<file path="src/rtl/alu_share_ctrl.sv">
`default_nettype none
// +--------------------------------------------------------------------------+
// | alu_share_ctrl : two-port arbiter/sequencer sharing one execute ALU       |
// | Rev 1.0                                                                   |
// +--------------------------------------------------------------------------+
module alu_share_ctrl #(
  parameter int DW        = 32,
  parameter int CMD_W     = 4,
  parameter int PRIO_INIT = 0
) (
  input  logic                 clk,
  input  logic                 rst,
  input  logic [1:0]           req_valid,
  output logic [1:0]           req_ready,
  input  logic [2*DW-1:0]      req_a,
  input  logic [2*DW-1:0]      req_b,
  input  logic [2*CMD_W-1:0]   req_cmd,
  input  logic [1:0]           req_s,
  output logic [DW-1:0]        alu_a,
  output logic [DW-1:0]        alu_b,
  output logic [CMD_W-1:0]     alu_cmd,
  output logic                 alu_cin,
  input  logic [DW-1:0]        alu_res,
  input  logic [3:0]           alu_sr,
  output logic [1:0]           rsp_valid,
  input  logic [1:0]           rsp_ready,
  output logic [DW-1:0]        rsp_res,
  output logic [3:0]           rsp_sr,
  output logic [3:0]           sr_q
);

  localparam logic [1:0] ST_IDLE  = 2'd0;
  localparam logic [1:0] ST_ISSUE = 2'd1;
  localparam logic [1:0] ST_RESP  = 2'd2;

  // Commands whose carry/overflow outputs are architecturally meaningful.
  localparam logic [CMD_W-1:0] CMD_CV_LO = CMD_W'(2);
  localparam logic [CMD_W-1:0] CMD_CV_HI = CMD_W'(5);

  localparam logic PRIO_RST = 1'(PRIO_INIT);

  logic [1:0]       state_q;
  logic             prio_q;
  logic             gnt_q;
  logic             s_q;

  logic             grant_any;
  logic             grant_sel;
  logic [DW-1:0]    sel_a;
  logic [DW-1:0]    sel_b;
  logic [CMD_W-1:0] sel_cmd;
  logic             sel_s;
  logic             cv_update;
  logic             rsp_fire;

  always_comb begin
    grant_any = 1'b0;
    grant_sel = prio_q;
    if (req_valid[prio_q]) begin
      grant_any = 1'b1;
      grant_sel = prio_q;
    end else if (req_valid[~prio_q]) begin
      grant_any = 1'b1;
      grant_sel = ~prio_q;
    end
  end

  assign sel_a   = grant_sel ? req_a[DW +: DW]          : req_a[0 +: DW];
  assign sel_b   = grant_sel ? req_b[DW +: DW]          : req_b[0 +: DW];
  assign sel_cmd = grant_sel ? req_cmd[CMD_W +: CMD_W]  : req_cmd[0 +: CMD_W];
  assign sel_s   = grant_sel ? req_s[1]                 : req_s[0];

  assign req_ready = (state_q == ST_IDLE && grant_any) ? {grant_sel, ~grant_sel} : 2'b00;
  assign rsp_valid = (state_q == ST_RESP) ? {gnt_q, ~gnt_q} : 2'b00;
  assign rsp_fire  = (state_q == ST_RESP) && rsp_ready[gnt_q];

  assign cv_update = (alu_cmd >= CMD_CV_LO) && (alu_cmd <= CMD_CV_HI);
  assign alu_cin   = sr_q[1];

  always_ff @(posedge clk) begin
    if (!rst) begin
      state_q <= ST_IDLE;
      prio_q  <= PRIO_RST;
      gnt_q   <= 1'b0;
      s_q     <= 1'b0;
      alu_a   <= '0;
      alu_b   <= '0;
      alu_cmd <= '0;
      rsp_res <= '0;
      rsp_sr  <= '0;
      sr_q    <= '0;
    end else begin
      case (state_q)
        ST_IDLE: begin
          if (grant_any) begin
            alu_a   <= sel_a;
            alu_b   <= sel_b;
            alu_cmd <= sel_cmd;
            s_q     <= sel_s;
            gnt_q   <= grant_sel;
            state_q <= ST_ISSUE;
          end
        end
        ST_ISSUE: begin
          rsp_res <= alu_res;
          rsp_sr  <= alu_sr;
          if (s_q) begin
            sr_q[3:2] <= alu_sr[3:2];
            if (cv_update) begin
              sr_q[1:0] <= alu_sr[1:0];
            end
          end
          state_q <= ST_RESP;
        end
        ST_RESP: begin
          // The served port yields priority so the other side wins next time.
          if (rsp_fire) begin
            prio_q  <= ~gnt_q;
            state_q <= ST_IDLE;
          end
        end
        default: begin
          state_q <= ST_IDLE;
        end
      endcase
    end
  end

endmodule
`default_nettype wire
</file>
<file path="config.mk">
export PLATFORM = ihp-sg13g2
export DESIGN_NAME = alu_share_ctrl
export DESIGN_NICKNAME = d
export VERILOG_FILES = /design/src/rtl/alu_share_ctrl.sv
export SDC_FILE = /design/constraint.sdc
export NUM_CORES = 1
export LEC_CHECK = 0
export BUFFER_PORTS_ARGS = -buffer_cell sg13g2_buf_2
export CAP_MARGIN = 0
export CORE_MARGIN = 18
export CORE_UTILIZATION = 42
export CTS_CLUSTER_DIAMETER = 80
export DETAILED_ROUTE_END_ITERATION = 8
export MAX_ROUTING_LAYER = Metal4
export PLACE_DENSITY = 0.74
export SLEW_MARGIN = 20
export SYNTH_ARGS = -nofsm -noshare
export SYNTH_HDL_FRONTEND = slang
export SYNTH_SLANG_ARGS = --single-unit
</file>
<file path="constraint.sdc">
create_clock -name clk -period 1.7 [get_ports clk]
set_input_delay 0.17 -clock clk [delete_from_list [all_inputs] [get_ports clk]]
set_output_delay 0.17 -clock clk [all_outputs]
set_load 0.01 [all_outputs]
</file>
<file path="ihp-sg13g2_excerpts/config.mk">
# Some lines of ihp-sg13g2/config.mk
# A value set with ?= is a default, which the design's own settings replace.
export DONT_USE_CELLS += \
sg13g2_lgcp_1 \
sg13g2_sighold \
sg13g2_slgcp_1 \
sg13g2_dfrbp_2
export IO_PLACER_V ?= Metal2
export IO_PLACER_H ?= Metal3
export MIN_ROUTING_LAYER    ?= Metal2
export MAX_ROUTING_LAYER    ?= Metal5
</file>
<file path="ihp-sg13g2_excerpts/tech.lef">
# Some lines of ihp-sg13g2/lef/sg13g2_tech.lef
LAYER Metal2
  TYPE ROUTING ;
  DIRECTION VERTICAL ;
  PITCH 0.48 ;
  WIDTH 0.20 ;
END Metal2
LAYER Metal3
  TYPE ROUTING ;
  DIRECTION HORIZONTAL ;
  PITCH 0.42 ;
  WIDTH 0.20 ;
END Metal3
LAYER Metal4
  TYPE ROUTING ;
  DIRECTION VERTICAL ;
  PITCH 0.48 ;
  WIDTH 0.20 ;
END Metal4
LAYER Metal5
  TYPE ROUTING ;
  DIRECTION HORIZONTAL ;
  PITCH 0.42 ;
  WIDTH 0.20 ;
END Metal5
# Some lines of ihp-sg13g2/lef/sg13g2_stdcell.lef
SITE CoreSite
  CLASS CORE ;
  SIZE 0.48 BY 3.78 ;
END CoreSite
</file>
<file path="ihp-sg13g2_excerpts/setRC.tcl">
# Some lines of ihp-sg13g2/setRC.tcl
# kohm/um and pF/um, for estimates until the routed wires are extracted.
set_layer_rc -layer Metal2 -resistance 2.53519E-03 -capacitance 1.69121E-04
set_layer_rc -layer Metal3 -resistance 1.54329E-03 -capacitance 1.82832E-04
set_layer_rc -layer Metal4 -resistance 6.31424E-04 -capacitance 1.66454E-04
set_layer_rc -layer Metal5 -resistance 6.84051E-04 -capacitance 8.57431E-05
set_wire_rc -signal -resistance 2.07259E-03 -capacitance 1.73072E-04
set_wire_rc -clock -resistance 2.48603E-03 -capacitance 1.44812E-04
</file>
<file path="ihp-sg13g2_excerpts/cells.lib">
/* An excerpt, not the whole library; the values are those that the flow read. It holds, for a
   selection of cell families, the type with the most total area after synthesis of run 1. Some
   cells of the worst setup path after synthesis of run 1 are included. Delay tables are given for
   some arcs of that path, cut to the rows and columns near its slews and loads. Of an arc's
   conditions, only those that set its delay on the path are kept. Other cells, attributes and
   tables are omitted. */
/* ihp-sg13g2/lib/sg13g2_stdcell_typ_1p20V_25C.lib */
library (sg13g2_stdcell_typ_1p20V_25C) {
  delay_model : table_lookup;
  capacitive_load_unit (1,pf);
  leakage_power_unit : "1pW";
  time_unit : "1ns";
  voltage_unit : "1V";
  input_threshold_pct_fall : 50;
  input_threshold_pct_rise : 50;
  nom_temperature : 25;
  nom_voltage : 1.2;
  output_threshold_pct_fall : 50;
  output_threshold_pct_rise : 50;
  slew_lower_threshold_pct_fall : 20;
  slew_lower_threshold_pct_rise : 20;
  slew_upper_threshold_pct_fall : 80;
  slew_upper_threshold_pct_rise : 80;
  operating_conditions (sg13g2_stdcell_typ_1p20V_25C) {
    process : 1;
    temperature : 25;
    voltage : 1.2;
  }
  lu_table_template (TIMING_DELAY_7x7ds1) {
    variable_1 : input_net_transition;
    variable_2 : total_output_net_capacitance;
  }
  cell (sg13g2_a21oi_1) {
    area : 9.072;
    cell_leakage_power : 114.477;
    pin (Y) {
      direction : "output";
      function : "!((A1*A2)+B1)";
    }
    pin (A1) {
      direction : "input";
      capacitance : 0.00301392;
    }
    pin (A2) {
      direction : "input";
      capacitance : 0.00304949;
    }
    pin (B1) {
      direction : "input";
      capacitance : 0.00287829;
    }
  }
  cell (sg13g2_a22oi_1) {
    area : 10.8486;
    pin (Y) {
      direction : "output";
      function : "!((A1*A2)+(B1*B2))";
      timing () {
        related_pin : "A2";
        timing_sense : negative_unate;
        timing_type : combinational;
        when : "(A1 * B1)";
        cell_fall (TIMING_DELAY_7x7ds1) {
          index_1 ("0.0186, 0.0966, 0.174");
          index_2 ("0.001, 0.0234, 0.039");
          values ( \
            "0.0483823, 0.143352, 0.207556", \
            "0.0785711, 0.180684, 0.24529", \
            "0.0991092, 0.213344, 0.280313" \
          );
        }
      }
    }
    pin (A1) {
      direction : "input";
      capacitance : 0.00310361;
    }
    pin (A2) {
      direction : "input";
      capacitance : 0.00309569;
    }
    pin (B1) {
      direction : "input";
      capacitance : 0.00303787;
    }
    pin (B2) {
      direction : "input";
      capacitance : 0.00301539;
    }
  }
  cell (sg13g2_and3_1) {
    area : 12.7008;
    pin (X) {
      direction : "output";
      function : "(A*B*C)";
      timing () {
        related_pin : "B";
        timing_sense : positive_unate;
        timing_type : combinational;
        cell_rise (TIMING_DELAY_7x7ds1) {
          index_1 ("0.0186, 0.0966");
          index_2 ("0.001, 0.0234");
          values ( \
            "0.0991048, 0.174572", \
            "0.129781, 0.205969" \
          );
        }
      }
    }
    pin (A) {
      direction : "input";
      capacitance : 0.00253572;
    }
    pin (B) {
      direction : "input";
      capacitance : 0.00251441;
    }
    pin (C) {
      direction : "input";
      capacitance : 0.00252248;
    }
  }
  cell (sg13g2_buf_16) {
    area : 45.36;
    pin (X) {
      direction : "output";
      function : "A";
      timing () {
        related_pin : "A";
        timing_sense : positive_unate;
        timing_type : combinational;
        cell_rise (TIMING_DELAY_7x7ds1) {
          index_1 ("0.0186, 0.0966, 0.174");
          index_2 ("0.001, 0.3744, 0.624");
          values ( \
            "0.0559696, 0.129942, 0.174003", \
            "0.09361, 0.168776, 0.212744", \
            "0.118026, 0.195208, 0.238981" \
          );
        }
      }
    }
    pin (A) {
      direction : "input";
      capacitance : 0.0170499;
    }
  }
  cell (sg13g2_buf_8) {
    area : 23.5872;
    pin (X) {
      direction : "output";
      function : "A";
      timing () {
        related_pin : "A";
        timing_sense : positive_unate;
        timing_type : combinational;
        cell_rise (TIMING_DELAY_7x7ds1) {
          index_1 ("0.0186, 0.0966");
          index_2 ("0.001, 0.1872");
          values ( \
            "0.0558704, 0.128711", \
            "0.0936785, 0.167695" \
          );
        }
      }
    }
    pin (A) {
      direction : "input";
      capacitance : 0.00856578;
    }
  }
  cell (sg13g2_dfrbpq_1) {
    area : 48.9888;
    cell_leakage_power : 510.516;
    pin (Q) {
      direction : "output";
      function : "IQ";
      timing () {
        related_pin : "CLK";
        timing_sense : non_unate;
        timing_type : rising_edge;
        cell_fall (TIMING_DELAY_7x7ds1) {
          index_1 ("0.0186, 0.0966");
          index_2 ("0.001, 0.0234, 0.039");
          values ( \
            "0.154285, 0.209118, 0.243731", \
            "0.191894, 0.246853, 0.281603" \
          );
        }
      }
    }
    pin (CLK) {
      direction : "input";
      capacitance : 0.00276968;
    }
    pin (D) {
      direction : "input";
      capacitance : 0.00141962;
    }
    pin (RESET_B) {
      direction : "input";
      capacitance : 0.00508666;
    }
    ff (IQ,IQN) {
      clear : "RESET_B'";
      clocked_on : "CLK";
      next_state : "D";
    }
  }
  cell (sg13g2_nand2_1) {
    area : 7.2576;
    cell_leakage_power : 81.2456;
    pin (Y) {
      direction : "output";
      function : "!(A*B)";
    }
    pin (A) {
      direction : "input";
      capacitance : 0.00288593;
    }
    pin (B) {
      direction : "input";
      capacitance : 0.00297812;
    }
  }
  cell (sg13g2_nor2_2) {
    area : 10.8864;
    pin (Y) {
      direction : "output";
      function : "!(A+B)";
      timing () {
        related_pin : "A";
        timing_sense : negative_unate;
        timing_type : combinational;
        cell_rise (TIMING_DELAY_7x7ds1) {
          index_1 ("0.0186, 0.0966, 0.174");
          index_2 ("0.001, 0.0234, 0.039");
          values ( \
            "0.0393946, 0.106203, 0.15156", \
            "0.0627281, 0.136898, 0.183051", \
            "0.0745904, 0.16073, 0.209575" \
          );
        }
      }
    }
    pin (A) {
      direction : "input";
      capacitance : 0.00580332;
    }
    pin (B) {
      direction : "input";
      capacitance : 0.00560432;
    }
  }
}
</file>
* Cells and area after synthesis of run 1, for the excerpt's cell types *
cells by type
  cell type                      number  area (µm²)
  dfrbpq_1                       113     5535.7
  a21oi_1                        111     1007.0
  nand2_1                        112     812.9
  a22oi_1                        70      759.4
  buf_16                         7       317.5
  buf_8                          10      235.9
  and3_1                         2       25.4
  nor2_2                         1       10.9
  types not in the excerpt (15)  88      776.6
  total                          514     9481.2

* Cell delays on the worst setup path before layout of run 1 *
OpenSTA, ideal clock, no wires.

launch
  path kind = register to register
  launch clock arrival = 0.0000 ns

arc by arc
  cell type  pins      edges         slew at the input (ns)  fanout  load (pF)  arc delay (ns)
  dfrbpq_1   CLK -> Q  rise -> fall  0.0000                  4       0.0165     0.1833
  nor2_2     A -> Y    fall -> rise  0.0590                  3       0.0084     0.0748
  and3_1     B -> X    rise -> rise  0.0575                  1       0.0087     0.1405
  buf_8      A -> X    rise -> rise  0.0541                  7       0.1214     0.1205
  buf_16     A -> X    rise -> rise  0.0734                  10      0.0383     0.0899
  a22oi_1    A2 -> Y   rise -> fall  0.0260                  1       0.0030     0.0598
  a21oi_1    A2 -> Y   fall -> rise  0.0567                  1       0.0014     0.0712

at the end point
  data arrival time = 0.7400 ns
  required time = 1.5737 ns
  path slack = 0.8338 ns

==> results.sh, run 1 <==
export IMPL_overflow=0
export IMPL_place_congestion=0.774
export IMPL_io_buffer_count=292
export IMPL_route_detailed_drc=0
export IMPL_end_kind="output pin"
export IMPL_rows=39
export IMPL_layout_drive_gt1_share_pct=31.1
export IMPL_hold_path_class="in2reg"
export IMPL_finalClockSkew_ns=0.00736
export IMPL_finalSetupTns_ns=0
export IMPL_cts_setup_buffers=0
export IMPL_synth_seq_cells=113
export IMPL_path_cells="nor2_2, and3_1, buf_8, buf_1, buf_2"
export IMPL_grt_pass1_vias=6270
export IMPL_htree_levels=5
export IMPL_numCtsBuffers=49
export IMPL_p_leak_nw=533
export IMPL_drv_cap=0
export IMPL_routed_wl_um=31500
export IMPL_worst_pin_slew_ns=0.208
export IMPL_finalHoldViolations=0
export IMPL_grt_start_max_net_pins=17
export IMPL_path_clk_slew_ns=0.02
export IMPL_reg2reg_slack_ns=0.47
export IMPL_slowest_stage="and3_1"
export IMPL_slew_headroom_pct=91.7
export IMPL_ys_types=23
export IMPL_synth_ff_type="dfrbpq_1"
export IMPL_crit_arrival_ns=1.22
export IMPL_cts_sinks=113
export IMPL_slew_violations=0
export IMPL_insertedDiodeCount=0
export IMPL_via_per_inst=5.35
export IMPL_ant_nets=0
export IMPL_cts_tree="built"
export IMPL_die_y_um=186
export IMPL_critPathRequiredTime_ns=1.53
export IMPL_cts_root_buf="buf_8"
export IMPL_clock_fmax_mhz=719
export IMPL_crit_fanout=8
export IMPL_rsz0062_at_grt="false"
export IMPL_ys_seq_area_share_pct=58.4
export IMPL_core_sq_mm=0.0221
export IMPL_grt_pass1_wl_um=46400
export IMPL_cpPeakStageDelay_ns=0.25
export IMPL_period_minus_slack_ns=1.39
export IMPL_violations="fanout limit"
export IMPL_worstSetupPathType="reg2out"
export IMPL_antenna_found_initial=0
export IMPL_synth_area_sq_mm=0.00948
export IMPL_status="complete, but fails checks"
export IMPL_place_hpwl_um=21200
export IMPL_gr_usage_all_layers_pct=16.7
export IMPL_cts_resized=0
export IMPL_taps=0
export IMPL_firstDrtPassIters=4
export IMPL_ios=293
export IMPL_drv_fanout=1
export IMPL_syn_inst=514
export IMPL_drt_iter0_drc=441
export IMPL_vdd_ir_drop_max_mv=8.33
export IMPL_start_util_pct=43.0
export IMPL_yosysWarnings=1
export IMPL_fin_crit_sh_pct=81.8
export IMPL_wl_per_cell_um=28.3
export IMPL_vias=5949
export IMPL_fin_nets=1279
export IMPL_cp_start_kind="flip-flop"
export IMPL_dieArea_sq_mm=0.0347
export IMPL_die_w_um=186
export IMPL_setup_violations=0
export IMPL_fin_ws_ns=0.309
export IMPL_powerDensity_mw_per_mm2=557
export IMPL_synth_area_per_cell_sq_um=18.5
export IMPL_clockBufferDepth=3
export IMPL_syn2layout_area_growth_pct=68.8
export IMPL_clkLatencyLatePin_ns=0.37
export IMPL_pre_cts_ws_ns=0.513
[cell usage after synthesis, drive strengths merged (2+ instances only)]
master	number	area [sq um]
a22oi	70	759
and3	2	25.4
inv	3	16.3
nand2b	41	372
nand2	112	813
nand3	2	18.1
dfrbpq	113	5540
a21oi	111	1010
nor2b	2	21.8
buf	45	789
o21ai	2	18.1
nor2	6	47.2
[cells in the final DEF (no fill, tap or decap), types with 2 or more instances in the layout]
master,instances
buf_8,35
dlygate4sd3_1,105
o21ai_1,2
nand2_1,112
buf_2,292
buf_1,67
nor2_1,5
tiehi,113
nand2b_1,41
dfrbpq_1,113
a21oi_1,111
nand3_1,2
buf_16,16
a22oi_1,70
inv_1,18
and3_1,2
[registers in the layout, summed over array words and instances (netlist names)]
| register | count |
|---|---|
| alu_a | 32 |
| alu_b | 32 |
| alu_cmd | 4 |
| gnt_q | 1 |
| prio_q | 1 |
| rsp_res | 32 |
| rsp_sr | 4 |
| s_q | 1 |
| sr_q | 4 |
| state_q | 2 |
[worst max-delay path, delay by kind of cell, from the launching register on]
family | cells | cell delay (ns)
flip-flops | 1 | 0.20
buffers and inverters | 3 | 0.32
AND/OR/NAND/NOR | 2 | 0.34
[power by group]
group          internal, mW  total [mW]  switching, mW
registers              3.88        3.96         0.0818
clock network          2.81        3.92           1.11
logic                 0.526        1.04          0.509
[cell families (layout without fill, tap and decap cells)]
| logic type | Yosys count | after routing | share of synthesized area, % |
|---|---|---|---|
| AOI/OAI and AO/OA | 184 | 184 | 19.0 |
| xor gates and xnor gates | 1 | 1 | 0.153 |
| buffers and inverters | 48 | 534 | 8.50 |
| DFF | 113 | 113 | 58.4 |
| other | 1 | 113 | 0.0765 |
| and+or+nand+nor | 167 | 167 | 13.9 |
[worst paths after layout]
check / end / cells past startpoint / from
worst max register to register: alu_a[24] / 6 / state_q[1]
worst max-delay path: req_ready[0] / 5 / state_q[1]
worst min-delay path: alu_b[0] / 3 / req_b[32]
worst min register to register: sr_q[2] / 2 / sr_q[2]
[per-stage QoR]
stage | total power [mW] | hold WS (ns) | area [sq um] | instances | util [%]
2_1_floorplan | 4.49 | 0.257 | 10300 | 626 | -
3_3_place_gp | 4.81 | 0.289 | 12700 | 943 | 57.5
3_5_place_dp | 4.82 | 0.294 | 12700 | 943 | 57.5
4_1_cts | 8.90 | 0.0111 | 16000 | 1112 | 72.5
5_1_grt | 9.19 | 0.0138 | 16000 | 1112 | 72.5
6_report | 8.91 | 0.0300 | 16000 | 1112 | 72.5
[layer usage]
layer | wire length [um] | vias up | track usage (%) | part of all wire (%)
Metal5 | 0 | - | - | 0
Metal4 | 1440 | 0 | 0.909 | 4.6
Metal3 | 13500 | 234 | 18.4 | 43
Metal2 | 16600 | 2758 | 30.3 | 53
Metal1 | - | 2957 | - | -
[cell type report]
class / count / area [sq um]
clock buffer: 49 / 1500
clock inverter: 15 / 81.6
fill: 937 / 6070
inverter: 3 / 16.3
multi-input combinational: 352 / 3140
sequential: 113 / 5540
tie: 113 / 820
timing repair buffer: 467 / 4910
[what timing repair did]
| action | CTS | global route |
|---|---|---|
| endpoints found under the setup margin | 0 | 0 |
| endpoints found under the hold margin | 109 | 0 |
| hold buffers | 105 | 0 |
Power figures use the tool's default switching activity.
==> run 2, diff against run 1 <==
Clock period 1.7 ns to 1.3 ns, I/O delays scaled along.
==> results.sh, run 2 (same netlist as run 1, synthesis figures left out) <==
export IMPL_via_per_inst=5.39
export IMPL_rows=39
export IMPL_antenna_found_initial=0
export IMPL_crit_fanout=8
export IMPL_grt_start_max_net_pins=17
export IMPL_io_buffer_count=292
export IMPL_grt_pass1_wl_um=49600
export IMPL_worst_pin_slew_ns=0.221
export IMPL_clock_fmax_mhz=828
export IMPL_clkLatencyLatePin_ns=0.36
export IMPL_layout_drive_gt1_share_pct=31.0
export IMPL_numCtsBuffers=49
export IMPL_htree_levels=5
export IMPL_finalSetupTns_ns=0
export IMPL_overflow=0
export IMPL_cts_root_buf="buf_8"
export IMPL_slew_headroom_pct=91.2
export IMPL_largestRegisters="alu_a (32), alu_b (32), rsp_res (32)"
export IMPL_p_leak_nw=493
export IMPL_finalClockSkew_ns=0.0141
export IMPL_vdd_ir_drop_max_mv=13.5
export IMPL_clockBufferDepth=3
export IMPL_violations="fanout limit"
export IMPL_period_minus_slack_ns=1.21
export IMPL_path_clk_slew_ns=0.02
export IMPL_place_congestion=0.789
export IMPL_dp_cells=945
export IMPL_grt_pass1_vias=6647
export IMPL_cpPeakStageDelay_ns=0.20
export IMPL_routed_wl_um=34000
export IMPL_hold_ws_ns=0.0273
export IMPL_dieArea_sq_mm=0.0347
export IMPL_dpl_cell_area_sq_mm=0.0128
export IMPL_fin_util_pct=77.5
export IMPL_drv_cap=0
export IMPL_instances_no_fill=1176
export IMPL_cts_tree="built"
export IMPL_cts_sinks=113
export IMPL_ios=293
export IMPL_vias=6344
export IMPL_slew_violations=0
export IMPL_worstSetupPathType="reg2out"
export IMPL_drv_fanout=1
export IMPL_mostFrequentLayoutCell="buf_2"
export IMPL_crit_arrival_ns=1.08
export IMPL_setup_violations=0
export IMPL_insertedDiodeCount=0
export IMPL_rsz0062_at_grt="false"
export IMPL_fin_nets=1343
export IMPL_slowest_stage="dfrbpq_1"
export IMPL_cp_start_kind="flip-flop"
export IMPL_die_w_um=186
export IMPL_path_cells="nor2_2, and3_2, buf_4, buf_8, buf_2"
export IMPL_ant_nets=0
export IMPL_fin_crit_sh_pct=92.8
export IMPL_wl_per_cell_um=28.9
export IMPL_syn2layout_area_growth_pct=80.3
export IMPL_die_y_um=186
export IMPL_final_cell_area_sq_mm=0.0171
export IMPL_route_detailed_drc=0
export IMPL_finalHoldViolations=0
export IMPL_hold_path_class="in2reg"
export IMPL_taps=0
export IMPL_place_hpwl_um=21100
export IMPL_firstDrtPassIters=4
export IMPL_drt_iter0_drc=468
export IMPL_status="complete, but fails checks"
export IMPL_critPathRequiredTime_ns=1.17
export IMPL_end_kind="output pin"
export IMPL_core_sq_mm=0.0221
export IMPL_gr_usage_all_layers_pct=17.8
export IMPL_start_util_pct=43.0
export IMPL_mostFrequentLayoutCells="304 x buf_2, 165 x dlygate4sd3_1, 113 x tiehi"
export IMPL_powerDensity_mw_per_mm2=691
==> run 2: repair_timing <==
action / 4_1_cts / 5_1_grt
gates cloned: 0 / 0
setup buffers: 1 / 1
pin swaps: 1 / 1
hold buffers: 163 / 2
setup endpoints to repair: 1 / 8
gates resized for setup: 3 / 3
endpoints found under the hold margin: 110 / 2
==> run 2: final cells by class <==
cell class              instances  area, sq um
flip-flops and latches        113         5540
multi-input cells             352         3140
clock inverters                15         81.6
tie cells                     113          820
fillers                       847         4980
clock buffers                  49         1500
repair buffers                531         6010
inverters                       3         16.3
==> run 2: power breakdown <==
| group | switching (mW) | internal [mW] |
|---|---|---|
| registers | 0.115 | 5.07 |
| clock network | 1.45 | 3.67 |
| logic | 0.701 | 0.809 |
==> run 2: worst max-delay path, delay by kind of cell, from the launching register on <==
family | cells | cell delay (ns)
buffers and inverters | 3 | 0.29
and+or+nand+nor | 2 | 0.23
DFF | 1 | 0.20
==> run 2: metal layers <==
layer	share of wire, %	routed length (um)	global-route usage (%)
Metal2	51	17400	32.2
Metal3	41	14000	18.8
Metal4	7.4	2520	2.10
Metal5	0	0	-
==> run 2: metrics by stage <==
step | worst slack [ns] | total power, mW
6_report | 0.0930 | 11.8
5_1_grt | 0.00996 | 12.2
4_1_cts | 0.0126 | 11.8
3_5_place_dp | 0.183 | 6.33
3_3_place_gp | 0.199 | 6.30
2_1_floorplan | 0.434 | 5.87
==> run 2: path summary, 6_finish.rpt <==
check                  start           end  slack (ns)  depth (start not counted)
hold / removal     req_b[54]     alu_b[22]        0.03                          3
setup / recovery  state_q[1]  req_ready[1]        0.09                          5
setup reg to reg  state_q[1]      alu_a[3]        0.11                          7
hold reg to reg   rsp_res[1]    rsp_res[1]        0.30                          2
